File: src/rtl/alu_pkg.sv
// Shared ALU definitions: logic-op encodings and the iterative unit's FSM states.
package alu_pkg;

  typedef enum logic [1:0] {
    LOGIC_AND = 2'b00,
    LOGIC_OR  = 2'b01,
    LOGIC_XOR = 2'b10,
    LOGIC_NOR = 2'b11
  } op_t;

  typedef enum logic [1:0] {
    IDLE = 2'b00,
    RUN  = 2'b01,
    DONE = 2'b10
  } state_t;

endpackage

File: src/rtl/logic_slice.sv
// Combinational W-bit bitwise op selector; one slice of the iterative logic unit.
module logic_slice
  import alu_pkg::*;
#(
  parameter int W = 8
) (
  input  op_t          op,
  input  logic [W-1:0] a,
  input  logic [W-1:0] b,
  output logic [W-1:0] y
);

  always_comb begin
    y = '0;
    case (op)
      LOGIC_AND: y = a & b;
      LOGIC_OR:  y = a | b;
      LOGIC_XOR: y = a ^ b;
      LOGIC_NOR: y = ~(a | b);
      default:   y = '0;
    endcase
  end

endmodule

File: src/rtl/logic_unit_iter.sv
// Multi-cycle bitwise logic unit: processes SLICE bits per cycle, LSB slice first,
// with the same start/ready handshake as the multdiv unit.
module logic_unit_iter
  import alu_pkg::*;
#(
  parameter int WIDTH = 32,
  parameter int SLICE = 8
) (
  input  logic             clock,
  input  logic             reset,
  input  logic             ctrl_start,
  input  logic [1:0]       ctrl_op,
  input  logic [WIDTH-1:0] data_operandA,
  input  logic [WIDTH-1:0] data_operandB,
  output logic [WIDTH-1:0] data_result,
  output logic             data_zero,
  output logic             data_resultRDY,
  output logic             busy,
  output state_t           dbg_state
);

  localparam int NSLICE = WIDTH / SLICE;
  localparam int CNT_W  = (NSLICE > 1) ? $clog2(NSLICE) : 1;
  localparam logic [CNT_W-1:0] LAST_CNT = CNT_W'(NSLICE - 1);

  // Handshake: ctrl_start is a one-cycle request sampled on the rising edge and
  // accepted whenever busy is low (IDLE or DONE); data_resultRDY pulses for the
  // single DONE cycle, during which data_result/data_zero are already valid.

  state_t             state, state_nxt;
  op_t                op_q;
  logic [WIDTH-1:0]   a_q, b_q, acc;
  logic [WIDTH-1:0]   acc_nxt, a_shift, b_shift;
  logic [SLICE-1:0]   slice_y;
  logic [CNT_W-1:0]   cnt;
  logic               accept, last;

  logic_slice #(.W(SLICE)) u_slice (
    .op (op_q),
    .a  (a_q[SLICE-1:0]),
    .b  (b_q[SLICE-1:0]),
    .y  (slice_y)
  );

  // New slice enters at the MSB end, so after NSLICE steps the LSB slice lands at bit 0.
  generate
    if (NSLICE == 1) begin : g_single
      assign acc_nxt = slice_y;
      assign a_shift = '0;
      assign b_shift = '0;
    end else begin : g_multi
      assign acc_nxt = {slice_y, acc[WIDTH-1:SLICE]};
      assign a_shift = a_q >> SLICE;
      assign b_shift = b_q >> SLICE;
    end
  endgenerate

  assign accept = ctrl_start && (state != RUN);
  assign last   = (state == RUN) && (cnt == LAST_CNT);

  always_ff @(posedge clock or posedge reset) begin
    if (reset) state <= IDLE;
    else       state <= state_nxt;
  end

  always_comb begin
    state_nxt = state;
    case (state)
      IDLE:    if (ctrl_start) state_nxt = RUN;
      RUN:     if (last) state_nxt = DONE;
      DONE:    state_nxt = ctrl_start ? RUN : IDLE;
      default: state_nxt = IDLE;
    endcase
  end

  always_ff @(posedge clock or posedge reset) begin
    if (reset) begin
      op_q        <= LOGIC_AND;
      a_q         <= '0;
      b_q         <= '0;
      acc         <= '0;
      cnt         <= '0;
      data_result <= '0;
      data_zero   <= 1'b1;
    end else if (accept) begin
      op_q <= op_t'(ctrl_op);
      a_q  <= data_operandA;
      b_q  <= data_operandB;
      acc  <= '0;
      cnt  <= '0;
    end else if (state == RUN) begin
      a_q <= a_shift;
      b_q <= b_shift;
      acc <= acc_nxt;
      // Counter parks on the last value rather than wrapping.
      if (!last) cnt <= cnt + 1'b1;
      if (last) begin
        data_result <= acc_nxt;
        data_zero   <= (acc_nxt == '0);
      end
    end
  end

  assign data_resultRDY = (state == DONE);
  assign busy           = (state == RUN);
  assign dbg_state      = state;

endmodule

File: config.mk
export PLATFORM = ihp-sg13g2
export DESIGN_NAME = logic_unit_iter
export DESIGN_NICKNAME = d
export VERILOG_FILES = /design/src/rtl/alu_pkg.sv /design/src/rtl/logic_slice.sv /design/src/rtl/logic_unit_iter.sv
export SDC_FILE = /design/constraint.sdc
export NUM_CORES = 1
export LEC_CHECK = 0
export BUFFER_PORTS_ARGS = -buffer_cell sg13g2_buf_1
export CAP_MARGIN = 0
export CORE_MARGIN = 20
export CORE_UTILIZATION = 30
export DETAILED_ROUTE_END_ITERATION = 8
export SYNTH_ARGS = -nofsm -noshare
export SYNTH_HDL_FRONTEND = slang
export SYNTH_HIERARCHICAL = 1
export SYNTH_SLANG_ARGS = --single-unit
File: constraint.sdc
create_clock -name clock -period 6 [get_ports clock]
set_input_delay 0.3 -clock clock [delete_from_list [all_inputs] [get_ports clock]]
set_output_delay 0.3 -clock clock [all_outputs]
set_load 0.01 [all_outputs]
==> impl_metrics.toml, run 1 <==
[die]
core_mm2 = 0.0352
io_pins = 106
start_util = 0.309
n_tap_cell = 0
die_area_mm2 = 0.0531
die_w_um = 230
rows = 49
fp.dieH_um = 230

[sta]
setup_viol = 0
hold_slack_ps = 111
period_share = 0.283
setup_tns_ps = 0
worstMarginPinSlew_ps = 229
fin_skew_ps = 8.06
final.setup.worst_slack_ps = 4300
rsz0062_at_grt = "false"
fmax_mhz = 588
drv_fanout = 1
slew_headroom = 0.909
drv_slew = 0
fin_crit_ps = 1700
final_hold_viol_count = 0

[routing]
post-route-drc-count = 0
viasPerCell = 5.85
drt_iter0_markers = 171
final_antenna_net_count = 0
metal4_length_um = 245
vias = 4564
first_pass_iters = 4
metal2_length_mm = 11.3
avgRoutedWirePerCell_um = 27.3
wl_metal3_mm = 9.82
routed_wl_mm = 21.3

[worst_setup_path]
critPathKind = "register to output pin"
critical_path_depth = 6
cp_slowest_stage_delay_ps = 220
crit_family = "buffers and inverters"
cp-start-kind = "register"
r2r-start = "dbg_state[0]$_DFFE_PP0P_"
crit_arrival_ps = 1400
slowest_stage = "dfrbpq_1"
worstRegToRegCells = 8
required_ps = 5700
r2r_slack_ps = 4590
startpoint = "dbg_state[0]$_DFFE_PP0P_"
path_common_cell = "buf_1"
critPathCaptureType = "output pin"
worstSetupEndpoint = "busy"
path_cells = "nand2b_2 > inv_8 > buf_1 > buf_1 > buf_1 > buf_1"
rr_endpoint = "a_q[9]$_DFFE_PP0P_"
crit_buf_inv = 5
crit_path_max_fanout = 8

[job]
max-cap-violations = 0

[clock_network]
root_buffer = "buf_8"
cts_buffer_depth = 3
cts_max_level = 5
post_cts_resized = 0
cts_tree = "built"
cts.sinks = 127
hold_buffers = 0
clk_pin_slew_worst_paths_ps = 20
clkLatencyLatePin_ps = 370
cts_setup_buffers = 0
cts_buffers = 49

[global_routing]
antenna_found_initial = 0
grt_pass1_wl_mm = 33.1
grt_max_degree = 17
grt_pass1_vias = 4944
grt_overflow = 0
grt_usage = 0.0541

[place]
hpwl_mm = 16.4
post-place-cells = 730
dp_slack_ps = 4130
place_congestion = 0.519
dpl_cell_area_mm2 = 0.0117
io_buffers = 105

[cells_and_area]
final_common_cell = "buf_1"
final_util = 0.374
num_antenna_cells = 0
finalInstanceArea_mm2 = 0.0132
synthToLayoutAreaGrowth_pct = 21.0
final_layout_size_suffix_gt1_frac = 0.0692
fin_nets = 850
fin_cells = 780
final_cell_mix = "buf_1, dfrbpq_1, nand2_1, o21ai_1, a21oi_1"

[synthesis]
seq_area_frac_synth = 0.572
synth_flop_cell = "dfrbpq_1"
syn_avg_cell_area_um2 = 18.4
synth_area_mm2 = 0.0109
syn_nets = 662
synth_area_leaders = "dfrbpq_1, mux2_1, nand2_1"
synth-warning-count = 4
ys_seq_elements = 127
yosysUniqueCellTypes = 25
synth_top_area_frac = 0.572
synth_cells = 593
yosys.area.top_type = "dfrbpq_1"

[pwr]
powerDensity_mw_per_mm2 = 281
p_sw_mw = 0.890
p_seq_frac = 0.483
combPwrFrac = 0.221
power_leakage_nw = 1450
finalPower_mw = 3.71
p_clk_frac = 0.296
ir_drop_v = 0.00326
power.internal_mw = 2.82
switching_share = 0.240

[outcome]
violations = "fanout limit"
status = "complete, but fails checks"

[hold_path]
hold_class = "input port to register"
-- registers in the layout, summed over array words and instances, names as in the netlist --
name,flops
dbg_state,2
b_q,32
data_zero,1
op_q,2
a_q,32
data_result,32
cnt,2
acc,24
-- power by group through the flow --
stage	logic, mW	registers [mW]	clock network [mW]
after global routing	0.923	1.83	1.15
after CTS	0.830	1.80	1.11
after floorplan	0.655	1.77	0
after global placement	0.817	1.81	0
after detailed placement	0.825	1.81	0
final	0.818	1.79	1.10
-- synth_stat cells, types with 2 or more instances --
library cell / instances
dfrbpq_1: 127
nand2_1: 98
o21ai_1: 77
a21oi_1: 64
nor2b_1: 50
mux2_1: 42
nand2b_1: 41
buf_2: 17
buf_1: 15
nand3_1: 8
nand3b_1: 8
nor2_1: 8
nor4_1: 8
xor2_1: 8
buf_16: 3
buf_4: 3
buf_8: 3
inv_1: 3
and2_1: 2
nand2b_2: 2
nand4_1: 2
-- metal layers --
layer | GRT usage | share of wire | vias up
Metal1 | - | - | 2480
Metal2 | 0.131 | 0.53 | 2044
Metal3 | 0.0898 | 0.46 | 40
Metal4 | 0 | 0.011 | 0
Metal5 | 0 | 0 | -
-- how the worst min path moves through the flow --
stage / startpoint / endpoint / slack [ps] / depth (start not counted)
6_report: data_operandA[27] / a_q[27]$_DFFE_PP0P_ / 110 / 3
5_1_grt: data_operandA[27] / a_q[27]$_DFFE_PP0P_ / 80 / 3
4_1_cts: data_operandA[27] / a_q[27]$_DFFE_PP0P_ / 90 / 3
3_5_place_dp: a_q[28]$_DFFE_PP0P_ / a_q[20]$_DFFE_PP0P_ / 270 / 2
3_3_place_gp: a_q[30]$_DFFE_PP0P_ / a_q[22]$_DFFE_PP0P_ / 260 / 2
2_1_floorplan: a_q[8]$_DFFE_PP0P_ / a_q[0]$_DFFE_PP0P_ / 260 / 2
-- tightest hold or removal path: cells and delay by family --
kind / cells / cell delay [ps]
and+or+nand+nor: 1 / 40
AOI/OAI and AO/OA: 1 / 50
buffers and inverters: 1 / 50
-- cell families (layout without fill, tap and decap cells) --
family	Yosys count	after routing	share of synthesized area
flip-flops	127	127	0.572
XOR/XNOR	8	8	0.0107
AND/OR/NAND/NOR	230	230	0.180
AO/OA/AOI/OAI	141	141	0.118
buffers and inverters	45	232	0.0503
multiplexers	42	42	0.0700
-- area by class of cell --
class	instances	area [µm²]
Multi-Input combinational cell	421	4120
Clock inverter	1	5.44
Timing Repair Buffer	178	1290
Inverter	4	34.5
Sequential cell	127	6220
Clock buffer	49	1500
Fill cell	2238	22000
Power figures use the tool's default switching activity.
==> run 2: changes to the inputs <==
Clock period 6 ns to 1.7 ns, I/O delays scaled along.
==> run 2 against run 1 <==
Core utilization increased by 3.4 points. Hold slack improved by 19 ps. Combinational power increased to 3.7 times the previous value. Die area unchanged. Global-route usage increased by 0.37 points. Power increased to 3.6 times the previous value. The flow still finishes with violations (fanout limit). Routed wire length increased by 5.9%. Sequential share of layout area decreased by 3.9 points. First-iteration DRC count increased by 44%.
==> impl_metrics.toml, run 2 (synthesized netlist as in run 1, its figures left out) <==
[routing]
vias = 4845
dr.max_layer_used = "Metal4"
viasPerCell = 5.67
drt_iter0_markers = 246
post-route-drc-count = 0
metal4_length_um = 404
avgRoutedWirePerCell_um = 26.4
final_antenna_net_count = 0
metal2_length_mm = 12.2
first_pass_iters = 4
wl_metal3_mm = 9.96
routed_wl_mm = 22.6

[global_routing]
grt_pass1_vias = 5174
grt_pass1_wl_mm = 35.3
grt_usage = 0.0578
antenna_found_initial = 0
grt_overflow = 0
grt_max_degree = 17

[cells_and_area]
top_regs = "a_q (32), b_q (32), data_result (32)"
final_cell_mix = "buf_1, dfrbpq_1, nand2_1, o21ai_1, dlygate4sd3_1"
fin_cells = 854
final_common_cell = "buf_1"
final_util = 0.408
fin_nets = 924
synthToLayoutAreaGrowth_pct = 31.9
num_antenna_cells = 0
final_layout_size_suffix_gt1_frac = 0.0738

[worst_setup_path]
r2r_slack_ps = 400
slowest_stage = "nand2b_2"
cp-start-kind = "register"
crit_path_max_fanout = 8
critPathCaptureType = "output pin"
path_common_cell = "buf_1"
rr_endpoint = "data_zero$_DFFE_PP1P_"
worstRegToRegCells = 7
cp_slowest_stage_delay_ps = 190
crit_buf_inv = 5
r2r-start = "op_q[1]$_DFFE_PP0P_"
required_ps = 1620
critPathKind = "register to output pin"
path_cells = "nand2b_2 > inv_8 > buf_1 > buf_1 > buf_1 > buf_1"
crit_arrival_ps = 1410
crit_family = "buffers and inverters"

[clock_network]
clk_pin_slew_worst_paths_ps = 20
cts_buffer_depth = 3
cts_max_level = 5
cts_setup_buffers = 0
clkLatencyLatePin_ps = 370
cts_buffers = 49
hold_buffers = 67
root_buffer = "buf_8"
cts_tree = "built"
post_cts_resized = 0
cts.sinks = 127

[die]
fp.dieH_um = 230
start_util = 0.309
n_tap_cell = 0
die_w_um = 230
rows = 49
io_pins = 106
core_mm2 = 0.0352
die_area_mm2 = 0.0531

[sta]
setup_tns_ps = 0
fin_skew_ps = 5.66
fin_crit_ps = 1490
drv_fanout = 1
hold_slack_ps = 130
period_share = 0.878
worstMarginPinSlew_ps = 282
fmax_mhz = 670
final_hold_viol_count = 0
slew_headroom = 0.888
rsz0062_at_grt = "false"
setup_viol = 0
drv_slew = 0

[hold_path]
hp-start = "ctrl_start"
hold_class = "input port to register"
hold_path_end = "a_q[28]$_DFFE_PP0P_"
holdPathStages = 4

[place]
post-place-cells = 737
hpwl_mm = 16.9
place_congestion = 0.511
io_buffers = 105

[pwr]
ir_drop_v = 0.0145
power_leakage_nw = 1410
powerDensity_mw_per_mm2 = 922

[outcome]
status = "complete, but fails checks"
violations = "fanout limit"

[job]
max-cap-violations = 0
==> run 2: how the worst max path moves through the flow <==
| stage | from | endpoint | cells after the start |
|---|---|---|---|
| final | dbg_state[1]$_DFFE_PP0P_ | busy | 6 |
| after global routing | dbg_state[0]$_DFFE_PP0P_ | busy | 6 |
| after CTS | dbg_state[1]$_DFFE_PP0P_ | busy | 6 |
| after detailed placement | op_q[1]$_DFFE_PP0P_ | data_zero$_DFFE_PP1P_ | 7 |
| after global placement | op_q[1]$_DFFE_PP0P_ | data_zero$_DFFE_PP1P_ | 7 |
| after floorplan | reset | a_q[0]$_DFFE_PP0P_ | 1 |
==> run 2: area by class of cell <==
cell class	instances	area (µm²)
clock buffer	49	1500
fill	2136	20900
sequential	127	6220
multi-input combinational	421	4120
clock inverter	1	5.44
inverter	4	36.3
timing repair buffer	252	2470
==> run 2: worst reg2reg max path, stage delays in order (launching register included) <==
cell	delay, ps
dfrbpq_1	220
buf_1	180
nand3b_1	110
nand3_1	170
nor4_1	180
nand4_1	150
o21ai_1	120
o21ai_1	60
==> run 2: routing by layer <==
metal | track usage | vias to the layer above
Metal2 | 0.146 | 2140
Metal1 | - | 2643
Metal5 | 0 | -
Metal3 | 0.0903 | 62
Metal4 | 0.00131 | 0
==> run 2: power breakdown <==
| part | internal [mW] | total (mW) | switching, mW |
|---|---|---|---|
| Combinational | 1.49 | 3.03 | 1.55 |
| Sequential | 5.78 | 6.32 | 0.537 |
| Clock | 2.79 | 3.89 | 1.10 |
==> run 2: through the flow <==
stage	cell area, µm²	total power, mW	setup slack, ps
2_1_floorplan	10900	8.55	295
3_3_place_gp	11800	9.29	420
3_5_place_dp	11800	9.34	388
4_1_cts	14400	13.4	148
5_1_grt	14400	13.9	61.5
6_report	14400	13.2	207
==> run 3: changes to the inputs <==
Settings changed: CORE_MARGIN 20 to unset, CORE_UTILIZATION 30 to 55, PLACE_DENSITY set to 0.8.
==> run 3 against run 2 <==
The run still ends with fanout limit unresolved. Cell area increased by 0.20%. Fmax decreased by 3.9%. Combinational power increased by 4%. Die area decreased by 42%. Critical path depth increased by 1. Power increased by 1.2%. Worst setup slack got worse by 61 ps. Non-clock buffer count increased by 5. Routed wire length increased by 5.0%. Largest power group unchanged. Highest routed layer is now Metal5.
==> impl_metrics.toml, run 3 (synthesized netlist as in run 1, its figures left out) <==
[pwr]
finalPower_mw = 13.4
ir_drop_v = 0.00845
power_leakage_nw = 429
powerDensity_mw_per_mm2 = 932

[global_routing]
antenna_found_initial = 0
grt_pass1_vias = 5264
grt_pass1_wl_mm = 37.1
grt_usage = 0.105
grt_max_degree = 17
grt_overflow = 0

[worst_setup_path]
path_cells = "nand2b_2 > inv_8 > buf_8 > buf_1 > buf_1 > buf_1 > buf_1"
slowest_stage = "nand2b_2"
r2r-start = "op_q[1]$_DFFE_PP0P_"
crit_family = "buffers and inverters"
crit_path_max_fanout = 8
critPathKind = "register to output pin"
crit_buf_inv = 6
rr_endpoint = "data_zero$_DFFE_PP1P_"
crit_arrival_ps = 1470
path_common_cell = "buf_1"
cp-start-kind = "register"
cp_slowest_stage_delay_ps = 190
worstRegToRegCells = 7
required_ps = 1620
r2r_slack_ps = 360
critPathCaptureType = "output pin"

[clock_network]
cts_setup_buffers = 0
cts.sinks = 127
cts_buffers = 49
clkLatencyLatePin_ps = 360
cts_max_level = 5
root_buffer = "buf_8"
cts_tree = "built"
clk_pin_slew_worst_paths_ps = 20
cts_buffer_depth = 3

[die]
fp.dieH_um = 176
rows = 36
die_w_um = 176
die_area_mm2 = 0.0309
io_pins = 106
n_tap_cell = 0
start_util = 0.571
core_mm2 = 0.0191

[cells_and_area]
num_antenna_cells = 0
top_regs = "a_q (32), b_q (32), data_result (32)"
fin_nets = 929
fillers = 723
finalInstanceArea_mm2 = 0.0144
final_util = 0.754
synthToLayoutAreaGrowth_pct = 32.1
final_common_cell = "buf_1"
final_layout_size_suffix_gt1_frac = 0.0722
final_cell_mix = "buf_1, dfrbpq_1, nand2_1, o21ai_1, dlygate4sd3_1"
fin_cells = 859

[routing]
final_antenna_net_count = 0
drt_iter0_markers = 360
first_pass_iters = 5
viasPerCell = 6.20
post-route-drc-count = 0
metal2_length_mm = 12.9
vias = 5328
avgRoutedWirePerCell_um = 27.6
routed_wl_mm = 23.7
wl_metal3_mm = 9.37
metal4_length_mm = 1.38

[hold_path]
hold_path_end = "a_q[22]$_DFFE_PP0P_"
holdPathStages = 3
hp-start = "ctrl_start"
hold_class = "input port to register"

[sta]
setup_viol = 0
fin_crit_ps = 1550
final.setup.worst_slack_ps = 146
period_share = 0.914
setup_tns_ps = 0
drv_slew = 0
slew_headroom = 0.900
hold_slack_ps = 47.9
fmax_mhz = 644
worstMarginPinSlew_ps = 251
fin_skew_ps = 5.95
drv_fanout = 1
final_hold_viol_count = 0
rsz0062_at_grt = "false"

[place]
dpl_cell_area_mm2 = 0.0118
place_congestion = 0.519
io_buffers = 105
dp_slack_ps = 388
post-place-cells = 742
hpwl_mm = 15.6

[outcome]
violations = "fanout limit"
status = "complete, but fails checks"

[job]
max-cap-violations = 0
## run 3: area by class of cell
type,count,area [µm²],share of cell area
clock buffers,49,1500,0.105
clock inverters,1,5.44,0.000378
inverters,4,36.3,0.00252
multi-input cells,421,4120,0.286
flip-flops and latches,127,6220,0.433
repair buffers,257,2500,0.174
## run 3: layer usage
metal	global-route usage	part of all wire
Metal2	0.289	0.55
Metal3	0.145	0.40
Metal4	0.00484	0.058
Metal5	0	0.00059
## run 3: what timing repair did
action	4_1_cts	5_1_grt
endpoints found under the setup margin	0	0
gates resized for setup	0	0
hold buffers	67	0
endpoints found under the hold margin	67	0
## run 3: worst reg2reg max path: stages (launching register included)
cell	delay (ps)
dfrbpq_1	220
nand2b_2	160
mux2_1	120
nand3_1	160
nor4_1	210
nand4_1	170
o21ai_1	120
o21ai_1	50
## run 3: how the worst max path moves through the flow
stage                                   startpoint                    end  cells after the start  slack, ps
final                     dbg_state[1]$_DFFE_PP0P_                   busy                      7        150
after global routing      dbg_state[1]$_DFFE_PP0P_                   busy                      7        0.3
after global placement         op_q[1]$_DFFE_PP0P_  data_zero$_DFFE_PP1P_                      7        450
after detailed placement       op_q[1]$_DFFE_PP0P_  data_zero$_DFFE_PP1P_                      7        390
after floorplan                              reset     a_q[0]$_DFFE_PP0P_                      1        290
after CTS                 dbg_state[1]$_DFFE_PP0P_                   busy                      7        120
## run 3: report_power, final
part	internal [mW]	switching (mW)
sequential	5.78	0.582
combinational	1.51	1.64
clock	2.78	1.11
